<file path="src/rtl/hazard_pkg.sv">
// Shared definitions for the pipeline hazard controller and the forwarding unit.
package hazard_pkg;

  // Sequencing states of the hazard controller
  typedef enum logic [1:0] {
    RUN      = 2'd0,
    MDU_BUSY = 2'd1,
    MEM_WAIT = 2'd2
  } hc_state_e;

  // Architectural zero register; a write to it never creates a dependency
  localparam logic [4:0] REG_X0 = 5'd0;

  // Operand source selects used by the forwarding unit
  localparam logic [1:0] FWD_RF = 2'b00;  // register file
  localparam logic [1:0] FWD_ME = 2'b01;  // bypass from ME
  localparam logic [1:0] FWD_WB = 2'b10;  // bypass from WB

endpackage

</file>
<file path="src/rtl/sat_counter.sv">
// Saturating up-counter used for the stall/flush performance statistics.
module sat_counter #(
  parameter int W = 32
) (
  input  logic         clk,
  input  logic         rst_n,
  input  logic         inc,
  output logic [W-1:0] count
);

  // Count one per enabled cycle, holding at all-ones instead of wrapping
  always_ff @(posedge clk or negedge rst_n) begin
    if (!rst_n) begin
      count <= '0;
    end else if (inc && (count != {W{1'b1}})) begin
      count <= count + W'(1);
    end
  end

endmodule

</file>
<file path="src/rtl/hazard_ctrl_unit.sv">
// Pipeline sequencing controller for the 5-stage core: memory-wait freeze,
// taken-branch squash, multi-cycle MDU hold and load-use bubble insertion.
module hazard_ctrl_unit
  import hazard_pkg::*;
#(
  parameter int CNT_W       = 32,
  parameter int MDU_TIMEOUT = 64
) (
  input  logic             clk,
  input  logic             rst_n,
  input  logic [4:0]       rs1_de,
  input  logic [4:0]       rs2_de,
  input  logic             use_rs2_de,
  input  logic [4:0]       rd_ex,
  input  logic             MemRd_ex,
  input  logic             branch_taken_ex,
  input  logic             mdu_start_ex,
  input  logic             mdu_done,
  input  logic             dmem_req_me,
  input  logic             dmem_ready,
  output logic             pc_en,
  output logic             ifid_en,
  output logic             ifid_flush,
  output logic             idex_en,
  output logic             idex_flush,
  output logic             exme_en,
  output logic             exme_flush,
  output logic             mewb_en,
  output logic             mdu_err,
  output logic [CNT_W-1:0] stall_count,
  output logic [CNT_W-1:0] flush_count
);

  localparam int WAIT_W = $clog2(MDU_TIMEOUT + 1);

  hc_state_e         state, state_next;
  logic [WAIT_W-1:0] wait_cnt, wait_cnt_next;
  logic              done_seen, done_seen_next;
  logic              mdu_err_next;
  logic              frozen, load_use, mdu_timeout;

  // Hazard detection: memory freeze, load-use match and MDU watchdog expiry
  always_comb begin
    load_use = MemRd_ex && (rd_ex != REG_X0) &&
               ((rd_ex == rs1_de) || (use_rs2_de && (rd_ex == rs2_de)));
    // Once waiting, only dmem_ready releases the freeze
    frozen = (state == MEM_WAIT) ? !dmem_ready : (dmem_req_me && !dmem_ready);
    mdu_timeout = (state == MDU_BUSY) && (wait_cnt == WAIT_W'(MDU_TIMEOUT));
  end

  // Next-state and stage-control decode, highest priority first
  always_comb begin
    pc_en          = 1'b1;
    ifid_en        = 1'b1;
    ifid_flush     = 1'b0;
    idex_en        = 1'b1;
    idex_flush     = 1'b0;
    exme_en        = 1'b1;
    exme_flush     = 1'b0;
    mewb_en        = 1'b1;
    state_next     = state;
    wait_cnt_next  = wait_cnt;
    done_seen_next = done_seen;
    mdu_err_next   = mdu_err;

    if (frozen) begin
      pc_en   = 1'b0;
      ifid_en = 1'b0;
      idex_en = 1'b0;
      exme_en = 1'b0;
      mewb_en = 1'b0;
      // An MDU stays busy across the freeze; a RUN freeze parks in MEM_WAIT
      if (state == RUN) begin
        state_next = MEM_WAIT;
      end
      // Remember a completion that lands while nothing can capture it
      if ((state == MDU_BUSY) && mdu_done) begin
        done_seen_next = 1'b1;
      end
    end else begin
      case (state)
        MDU_BUSY: begin
          if (mdu_done || done_seen || mdu_timeout) begin
            // Pipeline advances so EX/ME captures the MDU result
            state_next     = RUN;
            wait_cnt_next  = '0;
            done_seen_next = 1'b0;
            if (mdu_timeout) begin
              mdu_err_next = 1'b1;
            end
          end else begin
            pc_en         = 1'b0;
            ifid_en       = 1'b0;
            idex_en       = 1'b0;
            exme_flush    = 1'b1;
            wait_cnt_next = wait_cnt + WAIT_W'(1);
          end
        end
        default: begin
          // RUN, or the cycle MEM_WAIT is released: re-evaluate events
          state_next = RUN;
          if (branch_taken_ex) begin
            // Wrong-path instructions in IF/DE and DE/EX are discarded
            ifid_flush = 1'b1;
            idex_flush = 1'b1;
          end else if (mdu_start_ex) begin
            state_next    = MDU_BUSY;
            wait_cnt_next = '0;
          end else if (load_use) begin
            pc_en      = 1'b0;
            ifid_en    = 1'b0;
            idex_flush = 1'b1;
          end
        end
      endcase
    end

    // Held in reset: freeze every stage and present NOPs downstream
    if (!rst_n) begin
      pc_en      = 1'b0;
      ifid_en    = 1'b0;
      idex_en    = 1'b0;
      exme_en    = 1'b0;
      mewb_en    = 1'b0;
      ifid_flush = 1'b1;
      idex_flush = 1'b1;
      exme_flush = 1'b1;
    end
  end

  // Controller state, MDU watchdog, deferred-done flag and sticky error
  always_ff @(posedge clk or negedge rst_n) begin
    if (!rst_n) begin
      state     <= RUN;
      wait_cnt  <= '0;
      done_seen <= 1'b0;
      mdu_err   <= 1'b0;
    end else begin
      state     <= state_next;
      wait_cnt  <= wait_cnt_next;
      done_seen <= done_seen_next;
      mdu_err   <= mdu_err_next;
    end
  end

  sat_counter #(.W(CNT_W)) u_stall_cnt (
    .clk   (clk),
    .rst_n (rst_n),
    .inc   (!pc_en),
    .count (stall_count)
  );

  sat_counter #(.W(CNT_W)) u_flush_cnt (
    .clk   (clk),
    .rst_n (rst_n),
    .inc   (ifid_flush || idex_flush),
    .count (flush_count)
  );

endmodule

</file>
<file path="config.mk">
export PLATFORM = ihp-sg13g2
export DESIGN_NAME = hazard_ctrl_unit
export DESIGN_NICKNAME = d
export VERILOG_FILES = /design/src/rtl/hazard_pkg.sv /design/src/rtl/sat_counter.sv /design/src/rtl/hazard_ctrl_unit.sv
export SDC_FILE = /design/constraint.sdc
export NUM_CORES = 1
export LEC_CHECK = 0
export BUFFER_PORTS_ARGS = -buffer_cell sg13g2_buf_2
export CAP_MARGIN = 20
export CORE_MARGIN = 17
export CORE_UTILIZATION = 51
export CTS_CLUSTER_DIAMETER = 60
export CTS_CLUSTER_SIZE = 8
export DETAILED_ROUTE_END_ITERATION = 8
export GPL_ROUTABILITY_DRIVEN = 0
export HOLD_SLACK_MARGIN = 0.08
export PLACE_DENSITY = 0.79
export REMOVE_ABC_BUFFERS = 1
export SLEW_MARGIN = 0
export SYNTH_ARGS = -nofsm -noshare
export SYNTH_HDL_FRONTEND = slang
export SYNTH_SLANG_ARGS = --single-unit
</file>
<file path="constraint.sdc">
create_clock -name clk -period 2.77 [get_ports clk]
set_input_delay 0.277 -clock clk [delete_from_list [all_inputs] [get_ports clk]]
set_output_delay 0.277 -clock clk [all_outputs]
set_load 0.005 [all_outputs]
</file>
==> results_dict.tcl, run 1 <==
set metrics [dict create \
    cts_buffers 17 \
    fin_setup_tns_ps 0 \
    violations "max-fanout violations" \
    status "finished with violations" \
    path_cells "nor2b_1 > o21ai_1 > buf_1 > nand2_1 > o21ai_1 > buf_1 > buf_1 > buf_2" \
    totalPowerFinal_mw 2.729 \
    crit_start "state[0]$_DFFE_PN0P_" \
    power.density_mw_per_mm2 328.3 \
    fmax_ghz 0.4963 \
    final_cell_mix "96 x buf_2, 75 x dfrbpq_1, 54 x xnor2_1" \
    place_ws_ps 773.8 \
    p_seq_share_pct 63.4 \
    reg2reg_from "u_flush_cnt.count[7]$_DFFE_PN0P_" \
    final_common_cell "buf_2" \
    vias 3121 \
    ys_ff_latch 75 \
    io_buffers 96 \
    core_mm2 0.01323 \
    synth_xor_area_share_pct 13.23 \
    rows 30 \
    worstMarginPinSlew_ps 519.9 \
    die-area_mm2 0.02290 \
    clock-sinks 75 \
    synth_comb_area_leader "simple AND/OR/NAND/NOR gates" \
    p_clk_share_pct 26.2 \
    via_per_inst 6.108 \
    clock_latency_ps 330 \
    cp_common_cell "buf_1" \
    ctsHoldBuffers 0 \
    path_max_fanout 8 \
    h-tree-depth 4 \
    p_sw_share_pct 18.46 \
    synth_cell_types 32 \
    die_w_um 151.3 \
    nWellTaps 0 \
    insertedDiodeCount 0 \
    drtIter0Drc 171 \
    io_pins 97 \
    fin_ws_ps 755.1 \
    irDropWorstVdd_uv 9744 \
    hp-start "mdu_done" \
    critPathKind "flop to output port" \
    drc_errors 0 \
    synth.largest_area_cell "dfrbpq_1" \
    synth-simple-area-share_pct 25.40 \
    die-height_um 151.3 \
    drv_fanout 1 \
    grt_pass1_vias 3202 \
    area.growth.synth_to_final_pct 18.40 \
    layout.nets 532 \
    wl_um 12710 \
    grt_pass1_wl_um 20670 \
    max_stage_delay_ps 250 \
    synth_compound_area_share_pct 4.444 \
    clockBufferDepth 2 \
    fin_crit_sh_pct 72.74 \
    avgSynthCellArea_um2 18.19 \
    clkSlewWorstSetupHoldPaths_ps 30 \
    cap_violations 0 \
    cts_tree "done" \
    antenna_found_initial 0 \
    clockRootBuffer "buf_4" \
    required_ps 2490 \
    instances_no_fill 511 \
    critPathLaunchType "flop" \
    power_frac_comb_pct 10.4 \
    rsz0062_at_grt "false" \
    hold_violations 0 \
    yosysSeqAreaShare_pct 52.33 \
    start_util_pct 53.09 \
    cts_resized 0 \
    post-place-cells 489 \
    syn_inst 386 \
    synthMuxAreaShare_pct 1.292 \
    ys_warn_count 1 \
    first_pass_iters 4 \
    power.switching_mw 0.5039 \
    p_leak_nw 353.7 \
    post_drt_wl_per_cell_um 24.88 \
    grt.overflow.total 0 \
    grtUsageTotal_pct 7.729 \
    hpwl_um 10120 \
    netlist_area_mm2 0.007022 \
    end_kind "output port" \
    finalCriticalPeriod_ps 2015 \
    dpl_cell_area_mm2 0.007894 \
    slew-limit-headroom_pct 79.27 \
    yosysTopAreaCellShare_pct 52.33 \
    p_int_mw 2.225 \
    hold_path.class "primary input to flop" \
    grt_max_degree 17 \
    drive_gt1_share_pct 23.29 \
    cp.arrival_ps 1740 \
    design_area_mm2 0.008314 \
    cts_setup_buffers 0 \
    final-setup-viol-count 0 \
    finClkSkew_ps 6.928 \
    detail-route-antenna-nets 0 \
    yosys-top-cells-area "dfrbpq_1 52%, xnor2_1 11%, nand4_1 5.7%, nand3_1 4.5%, and2_1 3.6%" \
    slowest_stage "dfrbpq_1" \
    maxSlewViolCount 0 \
]
cell families (layout without fill, tap and decap cells):
logic type / Yosys count / after routing
AOI/OAI and AO/OA: 32 / 32
xor gates and xnor gates: 64 / 64
buffers and inverters: 28 / 153
DFF: 75 / 75
muxes: 5 / 5
and+or+nand+nor: 182 / 182
sequential cells by signal, summed over array words and instances, names as in the netlist:
register / count
done_seen: 1
u_flush_cnt.count: 32
wait_cnt: 7
u_stall_cnt.count: 32
mdu_err: 1
state: 2
worst max-delay path, delay by kind of cell, from the launching register on:
family	cells	cell delay, ps
simple gates	2	170
flops	1	250
buf+inv	4	710
compound gates	2	270
power groups by stage:
stage               logic [mW]  clock network (mW)  registers [mW]
finish                   0.285               0.714            1.73
floorplan                0.141                   0            1.72
CTS                      0.290               0.725            1.73
global route             0.322               0.771            1.75
global placement         0.281                   0            1.74
detailed placement       0.288                   0            1.75
synth_stat cells (all sizes together):
master  count
a21o        1
nand4      37
and4        9
nor2b       8
o21ai      20
nand2b      8
and2       28
nand3b      3
a21oi       7
or4         1
a22oi       1
inv        11
a221oi      3
or2         1
buf        17
mux2        5
nand2      26
and3        7
xnor2      54
dfrbpq     75
nand3      35
xor2       10
nor2        8
nor4        4
nor3        7
worst paths after layout:
path | end | slack, ps | cells after the start
worst max-delay path | idex_flush | 760 | 8
worst min-delay path | done_seen$_DFFE_PN0P_ | 150 | 3
worst max register to register | u_flush_cnt.count[30]$_DFFE_PN0P_ | 910 | 7
worst min register to register | mdu_err$_DFFE_PN0P_ | 280 | 1
max in group asynchronous | u_flush_cnt.count[11]$_DFFE_PN0P_ | 1670 | 5
min in group asynchronous | u_stall_cnt.count[10]$_DFFE_PN0P_ | 190 | 1
metal layers:
metal   vias up  part of all wire, %  routed length [um]  global-route usage (%)
Metal4        0                  2.5                 321                       0
Metal2     1397                   55                6961                   20.47
Metal3       67                   43                5431                   11.55
Metal5        -                    0                   0                       0
Metal1     1657                    -                   -                       -
per-stage QoR:
step | hold WS, ps | util (%)
after floorplan | 269.5 | -
after global placement | 279.2 | 59.68
after detailed placement | 276.9 | 59.68
after CTS | 138.9 | 62.85
after global routing | 154.9 | 62.85
final | 150.2 | 62.85
layout make-up:
class | instances | area [um2]
repair buffers | 120 | 1045
multi-input cells | 283 | 3115
fillers | 663 | 4913
flip-flops and latches | 75 | 3674
clock buffers | 17 | 391.9
clock inverters | 5 | 27.22
inverters | 11 | 59.88
Power figures use the tool's default switching activity.
==> run 2: changes to the inputs <==
Clock period 2.77 ns to 1.9 ns, I/O delays scaled along.
==> run 2 against run 1 <==
Compared with the run above: the flow still finishes with violations (max-fanout violations); combinational power grew 52%; first-iteration DRC count fell by 9.9%; sequential power is 46% higher; sequential share of layout area fell by 0.64 points; design area grew 1.5%; wire length is 1.9% higher.
==> results_dict.tcl, run 2 (synthesis results as in run 1) <==
set metrics [dict create \
    cp.arrival_ps 1570 \
    clock_latency_ps 330 \
    h-tree-depth 4 \
    path_max_fanout 8 \
    finalCriticalPeriod_ps 1759 \
    p_leak_nw 355.3 \
    core_mm2 0.01323 \
    start_util_pct 53.09 \
    critPathKind "flop to output port" \
    r2r_setup_slack_ps 270 \
    irDropWorstVdd_uv 7459 \
    drc_errors 0 \
    grt.overflow.total 0 \
    area.growth.synth_to_final_pct 20.13 \
    clkSlewWorstSetupHoldPaths_ps 30 \
    grt_pass1_vias 3277 \
    required_ps 1710 \
    maxSlewViolCount 0 \
    drive_gt1_share_pct 23.33 \
    cp_common_cell "buf_2" \
    cap_violations 0 \
    hp-start "branch_taken_ex" \
    hpwl_um 10240 \
    fmax_ghz 0.5686 \
    status "finished with violations" \
    critPathLaunchType "flop" \
    final_cell_mix "98 x buf_2, 75 x dfrbpq_1, 54 x xnor2_1" \
    cts_buffers 17 \
    grt_pass1_wl_um 20970 \
    hold_violations 0 \
    post_drt_wl_per_cell_um 24.78 \
    grtUsageTotal_pct 7.797 \
    die-height_um 151.3 \
    reg2reg_to "u_flush_cnt.count[4]$_DFFE_PN0P_" \
    worstMarginPinSlew_ps 489.6 \
    totalPowerFinal_mw 4.000 \
    grt_max_degree 17 \
    design_area_mm2 0.008435 \
    first_pass_iters 4 \
    crit_start "wait_cnt[4]$_DFFE_PN0P_" \
    antenna_found_initial 0 \
    nWellTaps 0 \
    path_cells "nor3_1 > nand4_1 > a221oi_1 > o21ai_1 > buf_2 > buf_1 > inv_1 > buf_2" \
    endpoint "pc_en" \
    final_common_cell "buf_2" \
    detail-route-antenna-nets 0 \
    clockRootBuffer "buf_4" \
    via_per_inst 6.099 \
    top_regs "u_flush_cnt.count x32, u_stall_cnt.count x32, wait_cnt x7" \
    hold_path.class "primary input to flop" \
    reg2reg_depth 7 \
    rows 30 \
    die-area_mm2 0.02290 \
    drv_fanout 1 \
    layout.nets 544 \
    dpl_cell_area_mm2 0.007942 \
    drtIter0Drc 154 \
    io_pins 97 \
    clock-sinks 75 \
    fin_crit_sh_pct 92.56 \
    max_stage_delay_ps 230 \
    slew-limit-headroom_pct 80.47 \
    violations "max-fanout violations" \
    power.density_mw_per_mm2 474.2 \
    finClkSkew_ps 4.396 \
    reg2reg_from "u_flush_cnt.count[23]$_DFFE_PN0P_" \
    vias 3190 \
    insertedDiodeCount 0 \
    die_w_um 151.3 \
    io_buffers 96 \
    end_kind "output port" \
    final-setup-viol-count 0 \
    cts_tree "done" \
    wl_um 12960 \
    clockBufferDepth 2 \
    slowest_stage "a221oi_1" \
]
## run 2: cell types whose count changed in the layout (fill, tap and decap cells not counted), sizes merged
cell,change
buf,+9
dlygate4sd3,+3
## run 2: layer usage
layer	part of all wire [%]	vias up	wire length, um	track usage (%)
Metal1	-	1689	-	-
Metal3	42	62	5505	11.83
Metal4	2.3	0	297	0
Metal2	55	1439	7157	20.41
Metal5	0	-	0	0
## run 2: worst max-delay path, delay by kind of cell, from the launching register on
| family | cells | cell delay [ps] |
|---|---|---|
| flops | 1 | 200 |
| compound gates | 2 | 310 |
| buf+inv | 4 | 420 |
| simple gates | 2 | 310 |
## run 2: how the worst min path moves through the flow
stage | endpoint | depth (start not counted) | slack [ps]
floorplan | wait_cnt[6]$_DFFE_PN0P_ | 1 | 270
global placement | mdu_err$_DFFE_PN0P_ | 1 | 280
detailed placement | u_stall_cnt.count[22]$_DFFE_PN0P_ | 1 | 280
CTS | state[0]$_DFFE_PN0P_ | 4 | 120
global route | state[0]$_DFFE_PN0P_ | 4 | 130
finish | state[0]$_DFFE_PN0P_ | 4 | 140
## run 2: where the power goes
part	internal, mW	switching (mW)	total, mW
sequential	2.38	0.140	2.52
combinational	0.229	0.204	0.432
clock	0.641	0.404	1.05
## run 2: cell type report
cell class	instances	area (um2)
Fill cell	646	4792
Sequential cell	75	3674
Multi-Input combinational cell	283	3119
Timing Repair Buffer	132	1163
Clock buffer	17	391.9
Inverter	11	59.88
Clock inverter	5	27.22
## run 2: repair_timing
item                                   CTS  global route
endpoints found under the hold margin    4             0
gates resized for setup                  0             1
setup endpoints to repair                0             4
hold buffers                             3             0
setup buffers                            0             3
## run 2: metrics by stage
stage          TNS (ps)  setup WS [ps]  hold WS, ps  std cells  util, %
2_1_floorplan         0          44.66        269.5        369        -
3_3_place_gp          0          353.8        276.1        495    60.04
3_5_place_dp          0          281.0        280.8        495    60.04
4_1_cts               0          54.40        116.0        520    63.58
5_1_grt          -155.1         -78.08        126.9        523    63.77
6_report              0          141.3        141.5        523    63.77
==> run 3: changes to the inputs <==
Settings changed: ABC_AREA set to 0, CORE_ASPECT_RATIO set to 0.9.
==> run 3 against run 2 <==
Compared with the run above: the flow still finishes with violations (max-fanout violations); critical path depth did not move; die area barely moved; total power barely moved; worst hold slack got worse by 47 ps; sequential share of layout area barely moved; flip-flop and latch count did not move; global-route usage rose by 0.21 points; first-iteration DRC count rose by 49%; highest routed layer unchanged.
==> results_dict.tcl, run 3 (synthesis results as in run 1) <==
set metrics [dict create \
    clkSlewWorstSetupHoldPaths_ps 30 \
    nWellTaps 0 \
    r2r_setup_slack_ps 290 \
    fin_crit_sh_pct 89.70 \
    final_common_cell "buf_2" \
    clockRootBuffer "buf_4" \
    irDropWorstVdd_uv 9838 \
    drive_gt1_share_pct 23.47 \
    grt_max_degree 17 \
    power_frac_comb_pct 10.9 \
    die_w_um 157.7 \
    die-height_um 145.3 \
    instances_no_fill 524 \
    grt.overflow.total 0 \
    rsz0062_at_grt "false" \
    layout.nets 545 \
    metal4_length_um 154 \
    grtUsageTotal_pct 8.007 \
    critPathKind "flop to output port" \
    route.metal3.wl_um 6033 \
    p_sw_share_pct 18.71 \
    path_max_fanout 7 \
    top_regs "u_flush_cnt.count x32, u_stall_cnt.count x32, wait_cnt x7" \
    cts_tree "done" \
    io_pins 97 \
    cts_buffers 17 \
    drv_fanout 1 \
    detail-route-antenna-nets 0 \
    slew-limit-headroom_pct 82.75 \
    fin_ws_ps 195.8 \
    finClkSkew_ps 3.787 \
    via_per_inst 6.128 \
    fillCellCount 643 \
    hpwl_um 10370 \
    vias 3211 \
    hold_violations 0 \
    maxSlewViolCount 0 \
    fmax_ghz 0.5868 \
    power.density_mw_per_mm2 474.0 \
    io_buffers 96 \
    place_ws_ps 171.8 \
    antenna_found_initial 0 \
    drc_errors 0 \
    clock-sinks 75 \
    violations "max-fanout violations" \
    clockBufferDepth 2 \
    timing.hold.ws_ps 94.46 \
    cap_violations 0 \
    worstMarginPinSlew_ps 432.5 \
    rows 28 \
    wl_um 13260 \
    grt_pass1_vias 3259 \
    post-place-cells 496 \
    core_mm2 0.01306 \
    insertedDiodeCount 0 \
    totalPowerFinal_mw 4.001 \
    p_int_mw 3.252 \
    dpl_cell_area_mm2 0.007963 \
    required_ps 1710 \
    fin_setup_tns_ps 0 \
    grt_pass1_wl_um 21220 \
    post_drt_wl_per_cell_um 25.30 \
    hold_path.class "primary input to flop" \
    p_seq_share_pct 63.0 \
    first_pass_iters 4 \
    final-setup-viol-count 0 \
    area.growth.synth_to_final_pct 20.21 \
    cp.arrival_ps 1510 \
    critPathLaunchType "flop" \
    utilization_pct 64.65 \
    status "finished with violations" \
    drtIter0Drc 229 \
    design_area_mm2 0.008441 \
    power.switching_mw 0.7488 \
    wl_metal2_um 7070 \
    clock_latency_ps 330 \
    final_cell_mix "98 x buf_2, 75 x dfrbpq_1, 54 x xnor2_1" \
    finalCriticalPeriod_ps 1704 \
    p_leak_nw 340.4 \
    die-area_mm2 0.02291 \
    end_kind "output port" \
    p_clk_share_pct 26.2 \
    h-tree-depth 4 \
    start_util_pct 53.78 \
]
==> run 3: area by class of cell <==
type / instances / area (um2) / share of cell area, %
multi-input combinational: 283 / 3119 / 36.95
timing repair buffer: 133 / 1168 / 13.84
clock inverter: 5 / 27.22 / 0.3224
clock buffer: 17 / 391.9 / 4.643
sequential: 75 / 3674 / 43.53
inverter: 11 / 59.88 / 0.7094
==> run 3: worst max-delay path: stages (launching register included) <==
cell and delay, ps:
dfrbpq_1 250, nand2b_1 150, nor3_2 160, a221oi_1 130, o21ai_1 100, buf_8 130
buf_1 120, inv_1 60, buf_2 80
==> run 3: what timing repair did <==
item	CTS	global route
resized for setup	0	1
endpoints found under the hold margin	1	0
hold buffers	1	0
endpoints found under the setup margin	0	4
setup buffers	0	5
==> run 3: worst paths after layout <==
kind	from	endpoint	cells past startpoint
max	state[0]$_DFFE_PN0P_	pc_en	8
min	dmem_req_me	state[0]$_DFFE_PN0P_	3
max reg2reg	u_flush_cnt.count[8]$_DFFE_PN0P_	u_flush_cnt.count[16]$_DFFE_PN0P_	8
min reg2reg	u_flush_cnt.count[26]$_DFFE_PN0P_	u_flush_cnt.count[26]$_DFFE_PN0P_	1
max in group asynchronous	rst_n	u_stall_cnt.count[27]$_DFFE_PN0P_	5
min in group asynchronous	rst_n	state[0]$_DFFE_PN0P_	1
==> run 3: power by group through the flow <==
stage	registers [mW]	logic (mW)	clock network (mW)
floorplan	2.51	0.206	0
global placement	2.53	0.423	0
detailed placement	2.54	0.435	0
CTS	2.52	0.440	1.07
global route	2.54	0.481	1.13
finish	2.52	0.436	1.05
==> run 3: metal layers <==
layer	share of wire (%)	track usage [%]	vias to the layer above
Metal1	-	-	1689
Metal2	53	19.55	1490
Metal3	46	13.05	32
Metal4	1.2	0	0
Metal5	0	0	-
